## config.mk

```make
export PLATFORM = ihp-sg13g2
export DESIGN_NAME = rams_dist_arb_flat
export DESIGN_NICKNAME = d
export VERILOG_FILES = /design/src/rtl/rams_dist_arb_if.sv /design/src/rtl/rams_dist_arb.sv /design/src/flat_wrapper.sv
export SDC_FILE = /design/constraint.sdc
export NUM_CORES = 1
export LEC_CHECK = 0
export BUFFER_PORTS_ARGS = -buffer_cell sg13g2_buf_4
export CAP_MARGIN = 20
export CORE_MARGIN = 20
export CORE_UTILIZATION = 44
export DETAILED_ROUTE_END_ITERATION = 12
export PLACE_DENSITY = 0.82
export SLEW_MARGIN = 40
export SYNTH_ARGS = -nofsm -noshare
export SYNTH_HDL_FRONTEND = slang
export SYNTH_SLANG_ARGS = --single-unit
```

## constraint.sdc

```tcl
create_clock -name clk -period 1.05 [get_ports clk]
set_input_delay 0.21 -clock clk [delete_from_list [all_inputs] [get_ports clk]]
set_output_delay 0.21 -clock clk [all_outputs]
set_load 0.01 [all_outputs]
```

## src/rtl/rams_dist_arb_if.sv

```systemverilog
// rtl/rams_dist_arb_if.sv - requester, response and RAM port-A signals for rams_dist_arb
interface rams_dist_arb_if #(
    parameter int AW = 6,
    parameter int DW = 16
);
    logic          req0_valid;
    logic          req0_ready;
    logic          req0_we;
    logic [AW-1:0] req0_addr;
    logic [DW-1:0] req0_wdata;
    logic          rsp0_valid;
    logic [DW-1:0] rsp0_rdata;
    logic          req1_valid;
    logic          req1_ready;
    logic          req1_we;
    logic [AW-1:0] req1_addr;
    logic [DW-1:0] req1_wdata;
    logic          rsp1_valid;
    logic [DW-1:0] rsp1_rdata;
    logic          ram_we;
    logic [AW-1:0] ram_a;
    logic [DW-1:0] ram_di;
    logic [DW-1:0] ram_spo;
    logic          init_done;

    modport slave (
        input  req0_valid, req0_we, req0_addr, req0_wdata,
        input  req1_valid, req1_we, req1_addr, req1_wdata,
        input  ram_spo,
        output req0_ready, rsp0_valid, rsp0_rdata,
        output req1_ready, rsp1_valid, rsp1_rdata,
        output ram_we, ram_a, ram_di, init_done
    );

    modport master (
        output req0_valid, req0_we, req0_addr, req0_wdata,
        output req1_valid, req1_we, req1_addr, req1_wdata,
        input  req0_ready, rsp0_valid, rsp0_rdata,
        input  req1_ready, rsp1_valid, rsp1_rdata,
        input  init_done
    );

    modport mem (
        input  ram_we, ram_a, ram_di,
        output ram_spo
    );
endinterface

```

## src/rtl/rams_dist_arb.sv

```systemverilog
// rtl/rams_dist_arb.sv - init clear plus round-robin two-requester front end for distributed RAM port A
module rams_dist_arb #(
    parameter int            AW       = 6,
    parameter int            DW       = 16,
    parameter logic [DW-1:0] INIT_VAL = '0
) (
    input  logic          clk,
    input  logic          rst_n,
    rams_dist_arb_if.slave bus
);
    typedef enum logic {S_INIT, S_RUN} state_t;

    state_t        state_q, state_d;
    logic [AW-1:0] cnt_q, cnt_d;
    logic          prio_q, prio_d;
    logic          rsp0_valid_q, rsp0_valid_d;
    logic          rsp1_valid_q, rsp1_valid_d;
    logic [DW-1:0] rsp0_rdata_q, rsp0_rdata_d;
    logic [DW-1:0] rsp1_rdata_q, rsp1_rdata_d;
    logic          grant0, grant1;
    logic          ram_we_c;
    logic [AW-1:0] ram_a_c;
    logic [DW-1:0] ram_di_c;

    always_comb begin
        state_d      = state_q;
        cnt_d        = cnt_q;
        prio_d       = prio_q;
        rsp0_valid_d = 1'b0;
        rsp1_valid_d = 1'b0;
        rsp0_rdata_d = rsp0_rdata_q;
        rsp1_rdata_d = rsp1_rdata_q;
        grant0       = 1'b0;
        grant1       = 1'b0;
        ram_we_c     = 1'b0;
        ram_a_c      = '0;
        ram_di_c     = '0;
        case (state_q)
            S_INIT: begin
                ram_we_c = 1'b1;
                ram_a_c  = cnt_q;
                ram_di_c = INIT_VAL;
                cnt_d    = cnt_q + 1'b1;
                if (cnt_q == {AW{1'b1}}) begin
                    state_d = S_RUN;
                end
            end
            S_RUN: begin
                // prio_q = 0 means requester 0 wins a contested cycle
                grant0 = rst_n & bus.req0_valid & (~bus.req1_valid | ~prio_q);
                grant1 = rst_n & bus.req1_valid & (~bus.req0_valid | prio_q);
                if (rst_n && bus.req0_valid && bus.req1_valid) begin
                    prio_d = ~prio_q;
                end
                if (grant0) begin
                    ram_we_c = bus.req0_we;
                    ram_a_c  = bus.req0_addr;
                    ram_di_c = bus.req0_we ? bus.req0_wdata : '0;
                    if (!bus.req0_we) begin
                        rsp0_valid_d = 1'b1;
                        rsp0_rdata_d = bus.ram_spo;
                    end
                end else if (grant1) begin
                    ram_we_c = bus.req1_we;
                    ram_a_c  = bus.req1_addr;
                    ram_di_c = bus.req1_we ? bus.req1_wdata : '0;
                    if (!bus.req1_we) begin
                        rsp1_valid_d = 1'b1;
                        rsp1_rdata_d = bus.ram_spo;
                    end
                end
            end
            default: state_d = S_INIT;
        endcase
    end

    always_ff @(posedge clk) begin
        if (!rst_n) begin
            state_q      <= S_INIT;
            cnt_q        <= '0;
            prio_q       <= 1'b0;
            rsp0_valid_q <= 1'b0;
            rsp1_valid_q <= 1'b0;
            rsp0_rdata_q <= '0;
            rsp1_rdata_q <= '0;
        end else begin
            state_q      <= state_d;
            cnt_q        <= cnt_d;
            prio_q       <= prio_d;
            rsp0_valid_q <= rsp0_valid_d;
            rsp1_valid_q <= rsp1_valid_d;
            rsp0_rdata_q <= rsp0_rdata_d;
            rsp1_rdata_q <= rsp1_rdata_d;
        end
    end

    assign bus.req0_ready = grant0;
    assign bus.req1_ready = grant1;
    assign bus.rsp0_valid = rsp0_valid_q;
    assign bus.rsp1_valid = rsp1_valid_q;
    assign bus.rsp0_rdata = rsp0_rdata_q;
    assign bus.rsp1_rdata = rsp1_rdata_q;
    assign bus.ram_we     = ram_we_c & rst_n;
    assign bus.ram_a      = ram_a_c;
    assign bus.ram_di     = ram_di_c;
    assign bus.init_done  = (state_q == S_RUN);
endmodule

```

## src/flat_wrapper.sv

```systemverilog
// flat-port wrapper written by rule: the top's interface ports become plain ports
module rams_dist_arb_flat 
#(
    parameter int            AW       = 6,
    parameter int            DW       = 16,
    parameter logic [DW-1:0] INIT_VAL = '0
)
  (clk, rst_n, bus_req0_valid, bus_req0_we, bus_req0_addr, bus_req0_wdata, bus_req1_valid, bus_req1_we, bus_req1_addr, bus_req1_wdata, bus_ram_spo, bus_req0_ready, bus_rsp0_valid, bus_rsp0_rdata, bus_req1_ready, bus_rsp1_valid, bus_rsp1_rdata, bus_ram_we, bus_ram_a, bus_ram_di, bus_init_done);
  rams_dist_arb_if #(.AW(AW), .DW(DW)) bus_i ();
  input  logic clk;
  input  logic rst_n;
  input wire logic [$bits(bus_i.req0_valid)-1:0] bus_req0_valid;
  input wire logic [$bits(bus_i.req0_we)-1:0] bus_req0_we;
  input wire logic [$bits(bus_i.req0_addr)-1:0] bus_req0_addr;
  input wire logic [$bits(bus_i.req0_wdata)-1:0] bus_req0_wdata;
  input wire logic [$bits(bus_i.req1_valid)-1:0] bus_req1_valid;
  input wire logic [$bits(bus_i.req1_we)-1:0] bus_req1_we;
  input wire logic [$bits(bus_i.req1_addr)-1:0] bus_req1_addr;
  input wire logic [$bits(bus_i.req1_wdata)-1:0] bus_req1_wdata;
  input wire logic [$bits(bus_i.ram_spo)-1:0] bus_ram_spo;
  output wire logic [$bits(bus_i.req0_ready)-1:0] bus_req0_ready;
  output wire logic [$bits(bus_i.rsp0_valid)-1:0] bus_rsp0_valid;
  output wire logic [$bits(bus_i.rsp0_rdata)-1:0] bus_rsp0_rdata;
  output wire logic [$bits(bus_i.req1_ready)-1:0] bus_req1_ready;
  output wire logic [$bits(bus_i.rsp1_valid)-1:0] bus_rsp1_valid;
  output wire logic [$bits(bus_i.rsp1_rdata)-1:0] bus_rsp1_rdata;
  output wire logic [$bits(bus_i.ram_we)-1:0] bus_ram_we;
  output wire logic [$bits(bus_i.ram_a)-1:0] bus_ram_a;
  output wire logic [$bits(bus_i.ram_di)-1:0] bus_ram_di;
  output wire logic [$bits(bus_i.init_done)-1:0] bus_init_done;
  assign bus_i.req0_valid = bus_req0_valid;
  assign bus_i.req0_we = bus_req0_we;
  assign bus_i.req0_addr = bus_req0_addr;
  assign bus_i.req0_wdata = bus_req0_wdata;
  assign bus_i.req1_valid = bus_req1_valid;
  assign bus_i.req1_we = bus_req1_we;
  assign bus_i.req1_addr = bus_req1_addr;
  assign bus_i.req1_wdata = bus_req1_wdata;
  assign bus_i.ram_spo = bus_ram_spo;
  assign bus_req0_ready = bus_i.req0_ready;
  assign bus_rsp0_valid = bus_i.rsp0_valid;
  assign bus_rsp0_rdata = bus_i.rsp0_rdata;
  assign bus_req1_ready = bus_i.req1_ready;
  assign bus_rsp1_valid = bus_i.rsp1_valid;
  assign bus_rsp1_rdata = bus_i.rsp1_rdata;
  assign bus_ram_we = bus_i.ram_we;
  assign bus_ram_a = bus_i.ram_a;
  assign bus_ram_di = bus_i.ram_di;
  assign bus_init_done = bus_i.init_done;
  rams_dist_arb #(.AW(AW), .DW(DW), .INIT_VAL(INIT_VAL)) u_core (.clk(clk), .rst_n(rst_n), .bus(bus_i));
endmodule
```

=== Word level (Yosys, flattened, before mapping) ===
Index checks and enable logic that the tools add are counted.

* Add/subtract/negate cells: 1
* Reductions and logical operators: 7
* Equal/unequal tests: 1
* Muxes and demuxes: 17
* Bitwise logic cells: 16

{| class="wikitable"
|+ Operators by type and width
! operator !! number
|-
| two-way mux 16 bit || 4
|-
| case mux 16 bit (2 select lines) || 1
|-
| two-way mux 6 bit || 2
|-
| case mux 6 bit (2 select lines) || 1
|-
| inverter 1 bit || 9
|-
| two-way mux 1 bit || 8
|-
| adder 6 x 1 -> 6 bit, second input constant || 1
|-
| equality test 6 bit, second input constant || 1
|-
| AND reduction 3 bit || 2
|-
| AND 1 bit || 5
|-
| AND reduction 4 bit || 1
|-
| OR reduction 4 bit || 1
|-
| logical AND 1 bit || 2
|-
| bitwise OR 1 bit || 2
|-
| case mux 1 bit (2 select lines) || 1
|-
| AND reduction 2 bit || 1
|}

* Output and inout port bits: 60
* Word-level logic and storage cells: 49
* Input bits: 66
* Register bits after elaboration: 42

=== Longest topological paths before layout ===
Gate-level depths: netlist of the first run.

* Depth after elaboration: 7
* Gate-level depth with buffers: 7
* Depth with buffers taken out: 3

=== Worst setup path after synthesis of the first run ===
OpenSTA, ideal clock, no wires.

* Kind: reg-to-output
* Start: register u_core.state_q, in the netlist u_core.bus.init_done
* End: output bus_ram_di[10]
* Setup slack: -0.104 ns
* Stages on the path, launching flop included: 8
* Arrival time: 0.944 ns
* Path through: dfrbpq_1 -> buf_8 -> and2_1 -> buf_8 -> nand4_1 -> buf_1 -> buf_4 -> o21ai_1

* Longest elaborated chain between the ends: 2

{| class="wikitable"
|+ Ends and longest elaborated chain
! what !! line !! source
|-
| start: declaration || rams_dist_arb.sv:13 || <nowiki>state_t state_q, state_d;</nowiki>
|-
| start signal: assignment || rams_dist_arb.sv:87 || <nowiki>state_q <= state_d;</nowiki>
|-
| inverter 1 bit || rams_dist_arb.sv:38 || <nowiki>case (state_q)</nowiki>
|-
| case mux 16 bit (2 select lines) * || rams_dist_arb.sv:38 ||
|-
| end: declaration || flat_wrapper.sv:29 || <nowiki>output wire logic [$bits(bus_i.ram_di)-1:0] bus_ram_di;</nowiki>
|}

Every way passes the cells marked *; elsewhere a longest branch is shown, timed or not.

=== Final worst setup path of the first run ===
* Start: register u_core.state_q, in the netlist u_core.bus.init_done
* End: output bus_ram_di[2]

Same word-level chain as after synthesis.

==> results.py, run 1 <==
metrics = {
    "synthesis": {
        "yosys_warnings": 1,
        "synth_area_um2": 4420,
        "syn_area_per_cell_um2": 16.9,
        "ys_dominant_reg_cell": "dfrbpq_1",
        "syn_inst": 262,
        "synth_comb_area_leader": "simple AND/OR/NAND/NOR gates",
        "synthXorXnorAreaFrac": 0.00984,
        "seq_area_frac_synth": 0.465,
        "synth_cell_types": 22,
        "synth_seq_cells": 42,
        "synth_simple_gate_area_frac": 0.249,
        "synth_compound_area_frac": 0.0472,
        "synthMuxAreaShare": 0.135,
    },
    "global_route": {
        "gr-total-overflow": 0,
        "grt_pass1_wl_mm": 17.7,
        "antenna_found_initial": 0,
        "grt_use_total": 0.0832,
        "grt_max_degree": 9,
        "grt_pass1_vias": 2478,
    },
    "final_layout": {
        "stdcell_count": 469,
        "drive_gt1_frac": 0.356,
        "fin_util": 0.749,
        "fin_area_um2": 7070,
        "area_delta_synth_final_pct": 59.8,
        "nets": 531,
        "num_antenna_cells": 0,
    },
    "sta": {
        "period_minus_slack_ns": 1.33,
        "max-slew-margin-rel": 0.916,
        "drv_fanout": 0,
        "final.setup.worst_slack_ns": -0.284,
        "maxClockFrequency_ghz": 0.750,
        "finalSetupViolCount": 34,
        "min_period_over_period": 1.27,
        "rsz0062_at_grt": "true",
        "worst_pin_slew_ns": 0.209,
        "hold_violations": 0,
        "finalClockSkew_ns": 0.00363,
        "whs_ns": 0.173,
        "finalMaxSlewViolations": 0,
    },
    "critical_path": {
        "cp_cell_sequence": "and2_2, nand4_1, buf_2, o21ai_1, buf_4",
        "slowest_delay_ns": 0.20,
        "endpoint_kind": "primary output",
        "arrival_ns": 1.12,
        "path_class": "reg2out",
        "critPathSlowestCell": "dfrbpq_2",
        "worstPathRequired_ns": 0.84,
        "reg2reg_setup_slack_ns": -0.04,
        "start_kind": "register",
        "worst-path-max-fanout": 8,
    },
    "detailed_routing": {
        "drt_iter0_drc": 113,
        "wl_per_cell_um": 26.2,
        "vias_per_cell": 5.22,
        "first_pass_iters": 4,
        "routed-via-count": 2446,
        "antenna_left": 0,
        "wl_mm": 12.3,
        "drc": 0,
    },
    "job": {
        "maxCapViolCount": 0,
    },
    "floorplan": {
        "pin_count": 126,
        "start_util": 0.469,
        "rows": 25,
        "die_area_um2": 19700,
        "tap_cells": 0,
        "core_area_um2": 9430,
        "die_w_um": 140,
        "die_h_um": 140,
    },
    "cts": {
        "clk_latency_ns": 0.23,
        "clock_sinks": 42,
        "clk_pin_slew_ns": 0.05,
        "numCtsBuffers": 9,
        "htreeDepth": 3,
        "cts_tree": "done",
        "cts_max_path_buffers": 2,
        "cts_root_buf": "buf_4",
    },
    "power": {
        "leakage_uw": 0.216,
        "ir_worst_vdd_v": 0.00431,
        "power_density_nw_per_um2": 447,
    },
    "place": {
        "portBuffers": 125,
        "placed_area_um2": 6650,
        "dp.cells": 446,
        "hpwl_mm": 10.0,
        "gp_congestion": 0.535,
        "pre_cts_slack_ns": -0.245,
    },
    "min_path": {
        "min_path_type": "in2reg",
    },
    "status": {
        "failed_checks": "setup timing",
        "status": "complete, but fails checks",
    },
}
-- Yosys cell counts, types with 5 or more instances --
| library cell | number | share of area |
|---|---|---|
| dfrbpq_1 | 42 | 0.47 |
| nand4_1 | 30 | 0.074 |
| nand2_1 | 5 | 0.0082 |
| buf_8 | 6 | 0.032 |
| mux2_1 | 33 | 0.14 |
| buf_1 | 15 | 0.025 |
| inv_1 | 22 | 0.027 |
| o21ai_1 | 19 | 0.039 |
| nand3_1 | 10 | 0.021 |
| and2_1 | 53 | 0.11 |
-- where the power goes --
group	internal, uW	switching, uW
Combinational	170	115
Sequential	2170	5.90
Clock	332	371
-- kinds of logic after synthesis --
| group | after synthesis |
|---|---|
| multiplexers | 33 |
| buffers and inverters | 46 |
| flip-flops | 42 |
| AND/OR/NAND/NOR | 114 |
| AO/OA/AOI/OAI | 23 |
| other | 1 |
| XOR/XNOR | 3 |
-- sequential cells by signal, indices dropped and copies added, names as in the netlist --
register,cells
u_core.bus.rsp0_rdata,16
u_core.bus.rsp1_rdata,16
u_core.cnt_q,6
u_core.bus.init_done,1
u_core.bus.rsp0_valid,1
u_core.bus.rsp1_valid,1
u_core.prio_q,1
-- area by class of cell --
class	instances	area, um^2
repair buffers	175	2440
fillers	408	2360
flip-flops and latches	42	2060
multi-input cells	173	1980
tie cells	42	305
clock buffers	9	131
inverters	22	125
clock inverters	6	32.7
-- metrics by stage --
stage | power [uW] | TNS [ns]
after floorplan | 2290 | -0.358
after global placement | 2460 | -2.64
after detailed placement | 2460 | -4.72
after CTS | 3160 | -5.51
after global routing | 3250 | -7.74
final | 3160 | -5.45
-- placed cells by master (no fill, tap or decap), types with 2 or more instances in the layout --
cell      count
buf_4       136
and2_1       51
tiehi        42
dfrbpq_1     40
mux2_1       33
nand4_1      30
inv_1        27
buf_1        27
o21ai_1      19
buf_8        12
nand3_1      10
buf_2         8
nand2_1       4
nor2_1        4
and3_1        3
nand2b_1      3
xor2_1        3
and2_2        2
a21oi_2       2
or3_1         2
a21oi_1       2
dfrbpq_2      2
-- per-layer routing --
| layer | GRT usage | vias to the layer above | wire length, um |
|---|---|---|---|
| Metal5 | 0 | - | 0 |
| Metal4 | 0.00357 | 0 | 612 |
| Metal3 | 0.106 | 65 | 4220 |
| Metal2 | 0.240 | 1091 | 7440 |
| Metal1 | - | 1290 | - |
-- path summary, 6_finish.rpt --
| check | start | end | cells after the start |
|---|---|---|---|
| worst max-delay path | u_core.bus.init_done | bus_ram_di[2] | 5 |
| worst min-delay path | bus_ram_spo[0] | u_core.bus.rsp1_rdata[0] | 2 |
| worst max register to register | u_core.bus.init_done | u_core.bus.rsp1_rdata[7] | 6 |
| worst min register to register | u_core.cnt_q[3] | u_core.cnt_q[3] | 2 |
-- worst max-delay path: cells and delay by family, from the launching register on --
| kind | cells | cell delay (ns) |
|---|---|---|
| buf+inv | 2 | 0.30 |
| simple gates | 2 | 0.26 |
| compound gates | 1 | 0.14 |
| flops | 1 | 0.20 |
-- repair_timing --
item	4_1_cts	5_1_grt
setup buffers	6	5
pin swaps	7	11
resized for setup	19	16
hold buffers	0	0
endpoints found under the setup margin	34	56
Note: power is estimated with default switching activity, not from simulation.
==> run 2, diff against run 1 <==
--- a/config.mk
+++ b/config.mk
@@ -11,6 +11,7 @@
 export CORE_UTILIZATION = 44
 export DETAILED_ROUTE_END_ITERATION = 12
 export PLACE_DENSITY = 0.82
+export RECOVER_POWER = 50
 export SLEW_MARGIN = 40
 export SYNTH_ARGS = -nofsm -noshare
 export SYNTH_HDL_FRONTEND = slang
==> results.py, run 2 (synthesis gave the netlist of run 1 again) <==
metrics = {
    "cts": {
        "cts_max_path_buffers": 2,
        "numCtsBuffers": 9,
        "cts_root_buf": "buf_4",
        "clk_latency_ns": 0.23,
        "cts_tree": "done",
        "clk_pin_slew_ns": 0.05,
        "clock_sinks": 42,
        "htreeDepth": 3,
    },
    "critical_path": {
        "arrival_ns": 1.12,
        "worstPathRequired_ns": 0.84,
        "path_class": "reg2out",
        "slowest_delay_ns": 0.20,
        "critPathSlowestCell": "dfrbpq_2",
        "cp_cell_sequence": "and2_2, nand4_1, buf_2, o21ai_1, buf_4",
        "endpoint_kind": "primary output",
        "start_kind": "register",
        "worst-path-max-fanout": 8,
    },
    "global_route": {
        "grt_pass1_vias": 2478,
        "grtUsagemetal4": 0.00357,
        "antenna_found_initial": 0,
        "grt_pass1_wl_mm": 17.7,
        "grt-busiest-layer": "Metal2",
        "grt_use_total": 0.0832,
        "metal2_usage": 0.240,
        "grt_use_metal3": 0.106,
        "grt_max_degree": 9,
        "gr-total-overflow": 0,
    },
    "status": {
        "failed_checks": "setup timing",
        "status": "complete, but fails checks",
    },
    "final_layout": {
        "fillers": 422,
        "mostFrequentLayoutCell": "buf_4",
        "fin_area_um2": 6940,
        "num_antenna_cells": 0,
        "stdcell_count": 469,
        "nets": 531,
        "drive_gt1_frac": 0.292,
        "most-common-layout-cells": "buf_4 (106), and2_1 (51), buf_1 (45), tiehi (42), dfrbpq_1 (40)",
        "area_delta_synth_final_pct": 56.9,
    },
    "power": {
        "power_density_nw_per_um2": 456,
        "leakage_uw": 0.216,
        "ir_worst_vdd_v": 0.00590,
    },
    "place": {
        "pre_cts_slack_ns": -0.245,
        "dp.cells": 446,
        "placed_area_um2": 6650,
        "hpwl_mm": 10.0,
        "portBuffers": 125,
        "gp_congestion": 0.535,
    },
    "detailed_routing": {
        "routed-via-count": 2486,
        "first_pass_iters": 4,
        "antenna_left": 0,
        "vias_per_cell": 5.30,
        "wl_per_cell_um": 26.3,
        "wl_mm": 12.4,
        "drc": 0,
        "drt_iter0_drc": 135,
    },
    "min_path": {
        "min_path_type": "in2reg",
    },
    "sta": {
        "finalSetupViolCount": 34,
        "max-slew-margin-rel": 0.916,
        "rsz0062_at_grt": "true",
        "maxClockFrequency_ghz": 0.751,
        "min_period_over_period": 1.27,
        "worst_pin_slew_ns": 0.209,
        "finalMaxSlewViolations": 0,
        "period_minus_slack_ns": 1.33,
        "drv_fanout": 0,
        "final.setup.worst_slack_ns": -0.282,
        "finalClockSkew_ns": 0.00359,
        "hold_violations": 0,
    },
    "floorplan": {
        "rows": 25,
        "die_area_um2": 19700,
        "die_h_um": 140,
        "die_w_um": 140,
        "pin_count": 126,
        "start_util": 0.469,
        "core_area_um2": 9430,
        "tap_cells": 0,
    },
    "job": {
        "maxCapViolCount": 0,
    },
}
-- run 2: final cells by class --
cell class	count	area, um^2	area share
Clock buffer	9	131	0.0188
Inverter	22	125	0.0180
Clock inverter	6	32.7	0.00471
Timing Repair Buffer	175	2310	0.333
Sequential cell	42	2060	0.297
Multi-Input combinational cell	173	1980	0.285
Tie cell	42	305	0.0439
-- run 2: path summary, 6_finish.rpt --
check                       start                        to  slack (ns)  cells past startpoint
min reg2reg       u_core.cnt_q[3]           u_core.cnt_q[3]        0.34                      2
min                bus_ram_spo[0]  u_core.bus.rsp1_rdata[0]        0.17                      2
max reg2reg  u_core.bus.init_done  u_core.bus.rsp1_rdata[7]       -0.04                      6
max          u_core.bus.init_done             bus_ram_di[2]       -0.28                      5
-- run 2: timing repair --
| item | CTS | global route |
|---|---|---|
| setup buffers | 6 | 5 |
| setup endpoints to repair | 34 | 56 |
| hold buffers | 0 | 0 |
| endpoints found under the hold margin | 0 | 0 |
| resized for setup | 19 | 16 |
| pin swaps | 7 | 11 |
-- run 2: metal layers --
| metal | vias up | part of all wire | routed length [um] |
|---|---|---|---|
| Metal1 | 1290 | - | - |
| Metal2 | 1136 | 0.62 | 7690 |
| Metal3 | 60 | 0.35 | 4300 |
| Metal4 | 0 | 0.029 | 353 |
| Metal5 | - | 0 | 0 |
-- run 2: stage by stage --
stage / hold WS [ns] / utilization / power, uW / setup TNS, ns
global placement: 0.313 / 0.704 / 2460 / -2.64
CTS: 0.160 / 0.738 / 3160 / -5.51
global route: 0.153 / 0.736 / 3250 / -7.74
finish: 0.172 / 0.736 / 3160 / -5.47
detailed placement: 0.328 / 0.705 / 2460 / -4.72
floorplan: 0.299 / - / 2290 / -0.358
-- run 2: worst max-delay path, delay by kind of cell, from the launching register on --
kind / cells / cell delay [ns]
compound gates: 1 / 0.13
simple gates: 2 / 0.26
flops: 1 / 0.20
buf+inv: 2 / 0.30
-- run 2: power breakdown --
part           switching (uW)  total (uW)  internal (uW)
Combinational             115         285            170
Clock                     372         704            332
Sequential               5.88        2170           2170
Total                     493        3160           2670
==> run 3, diff against run 2 <==
--- a/config.mk
+++ b/config.mk
@@ -7,6 +7,7 @@
 export LEC_CHECK = 0
 export BUFFER_PORTS_ARGS = -buffer_cell sg13g2_buf_4
 export CAP_MARGIN = 20
+export CORE_ASPECT_RATIO = 1.1
 export CORE_MARGIN = 20
 export CORE_UTILIZATION = 44
 export DETAILED_ROUTE_END_ITERATION = 12
==> results.py, run 3 (synthesis gave the netlist of run 1 again) <==
metrics = {
    "global_route": {
        "gr-total-overflow": 0,
        "antenna_found_initial": 0,
        "grt_pass1_wl_mm": 17.5,
        "grt_max_degree": 9,
        "grt_use_total": 0.0813,
        "grt_pass1_vias": 2509,
    },
    "sta": {
        "worst_pin_slew_ns": 0.214,
        "final.setup.worst_slack_ns": -0.242,
        "finalClockSkew_ns": 0.00652,
        "max-slew-margin-rel": 0.914,
        "whs_ns": 0.171,
        "min_period_over_period": 1.23,
        "maxClockFrequency_ghz": 0.774,
        "hold_violations": 0,
        "drv_fanout": 0,
        "rsz0062_at_grt": "true",
        "period_minus_slack_ns": 1.29,
        "finalSetupViolCount": 57,
        "finalMaxSlewViolations": 0,
    },
    "floorplan": {
        "die_h_um": 145,
        "die_area_um2": 19700,
        "rows": 27,
        "tap_cells": 0,
        "core_area_um2": 9700,
        "start_util": 0.456,
        "pin_count": 126,
        "die_w_um": 136,
    },
    "final_layout": {
        "stdcell_count": 469,
        "fin_util": 0.730,
        "drive_gt1_frac": 0.354,
        "most-common-layout-cells": "buf_4 (139), and2_1 (52), tiehi (42), dfrbpq_1 (40), mux2_1 (33)",
        "area_delta_synth_final_pct": 60.0,
        "mostFrequentLayoutCell": "buf_4",
        "nets": 531,
        "num_antenna_cells": 0,
        "fin_area_um2": 7080,
    },
    "place": {
        "gp_congestion": 0.563,
        "hpwl_mm": 9.92,
        "dp.cells": 449,
        "placed_area_um2": 6760,
        "portBuffers": 125,
    },
    "status": {
        "failed_checks": "setup timing",
        "status": "complete, but fails checks",
    },
    "critical_path": {
        "start_kind": "register",
        "arrival_ns": 1.08,
        "worstPathRequired_ns": 0.84,
        "cp-startpoint": "u_core.bus.init_done",
        "path_class": "reg2out",
        "reg2reg_setup_slack_ns": -0.06,
        "worst-path-max-fanout": 8,
        "worstSetupEndpoint": "bus_ram_di[9]",
        "rr_worst_depth": 6,
        "reg2reg_from": "u_core.bus.init_done",
        "endpoint_kind": "primary output",
        "worstReg2RegEnd": "u_core.bus.rsp0_rdata[4]",
    },
    "power": {
        "leakage_uw": 0.233,
        "power_density_nw_per_um2": 447,
        "ir_worst_vdd_v": 0.00683,
        "finalPower_uw": 3160,
    },
    "cts": {
        "clk_pin_slew_ns": 0.05,
        "clock_sinks": 42,
        "holdBufCountCts": 0,
        "cts_root_buf": "buf_4",
        "cts_tree": "done",
        "cts_max_path_buffers": 2,
        "numCtsBuffers": 9,
        "clk_latency_ns": 0.23,
        "htreeDepth": 3,
    },
    "detailed_routing": {
        "drc": 0,
        "first_pass_iters": 4,
        "routed-via-count": 2449,
        "antenna_left": 0,
        "wl_per_cell_um": 24.8,
        "vias_per_cell": 5.22,
        "wl_mm": 11.6,
        "drt_iter0_drc": 58,
    },
    "job": {
        "maxCapViolCount": 0,
    },
    "min_path": {
        "min_path_type": "in2reg",
    },
}
## run 3: cell types whose count changed in the layout (fill, tap and decap cells not counted), moves of 2 or more
cell / delta
buf_2: +2
buf_4: +33
buf_1: -22
a21oi_1: +2
a21oi_2: -2
dlygate4sd2_1: -12
buf_8: -2
## run 3: layer usage
layer | global-route usage | routed length [um] | share of wire
Metal5 | 0 | 13 | 0.0011
Metal3 | 0.110 | 4280 | 0.37
Metal2 | 0.226 | 7070 | 0.61
Metal4 | 0.00140 | 253 | 0.022
## run 3: power breakdown
part	total, uW	switching, uW	internal [uW]
clock network	702	370	332
logic	285	113	172
registers	2170	6.57	2170
## run 3: worst min-delay path by stage
| stage | depth (start not counted) | endpoint | slack, ns | startpoint |
|---|---|---|---|---|
| final | 2 | u_core.bus.rsp1_rdata[6] | 0.17 | bus_ram_spo[6] |
| after floorplan | 2 | u_core.cnt_q[3] | 0.30 | u_core.cnt_q[3] |
| after detailed placement | 2 | u_core.cnt_q[3] | 0.33 | u_core.cnt_q[3] |
| after global placement | 2 | u_core.cnt_q[3] | 0.31 | u_core.cnt_q[3] |
| after global routing | 2 | u_core.bus.rsp1_rdata[6] | 0.15 | bus_ram_spo[6] |
| after CTS | 2 | u_core.bus.rsp0_rdata[6] | 0.16 | bus_ram_spo[6] |
## run 3: layout make-up
cell class,instances,area (um^2)
clock buffers,9,131
clock inverters,6,32.7
multi-input cells,173,1960
tie cells,42,305
repair buffers,175,2470
inverters,22,122
fillers,424,2620
flip-flops and latches,42,2060
## run 3: metrics by stage
stage / setup TNS (ns) / setup WS, ns
4_1_cts: -5.40 / -0.251
6_report: -6.00 / -0.242
2_1_floorplan: -0.358 / -0.0427
5_1_grt: -8.97 / -0.327
3_3_place_gp: -1.98 / -0.0623
3_5_place_dp: -2.94 / -0.102
## run 3: timing repair
item	4_1_cts	5_1_grt
endpoints found under the setup margin	27	50
setup buffers	3	4
pin swaps	6	4
resized for setup	12	4
## run 3: worst max-delay path, stage by stage (launching register included)
cell and delay, ns:
dfrbpq_2 0.20, and2_1 0.09, nand4_1 0.11, buf_4 0.12, buf_8 0.08, o21ai_1 0.11
buf_4 0.13
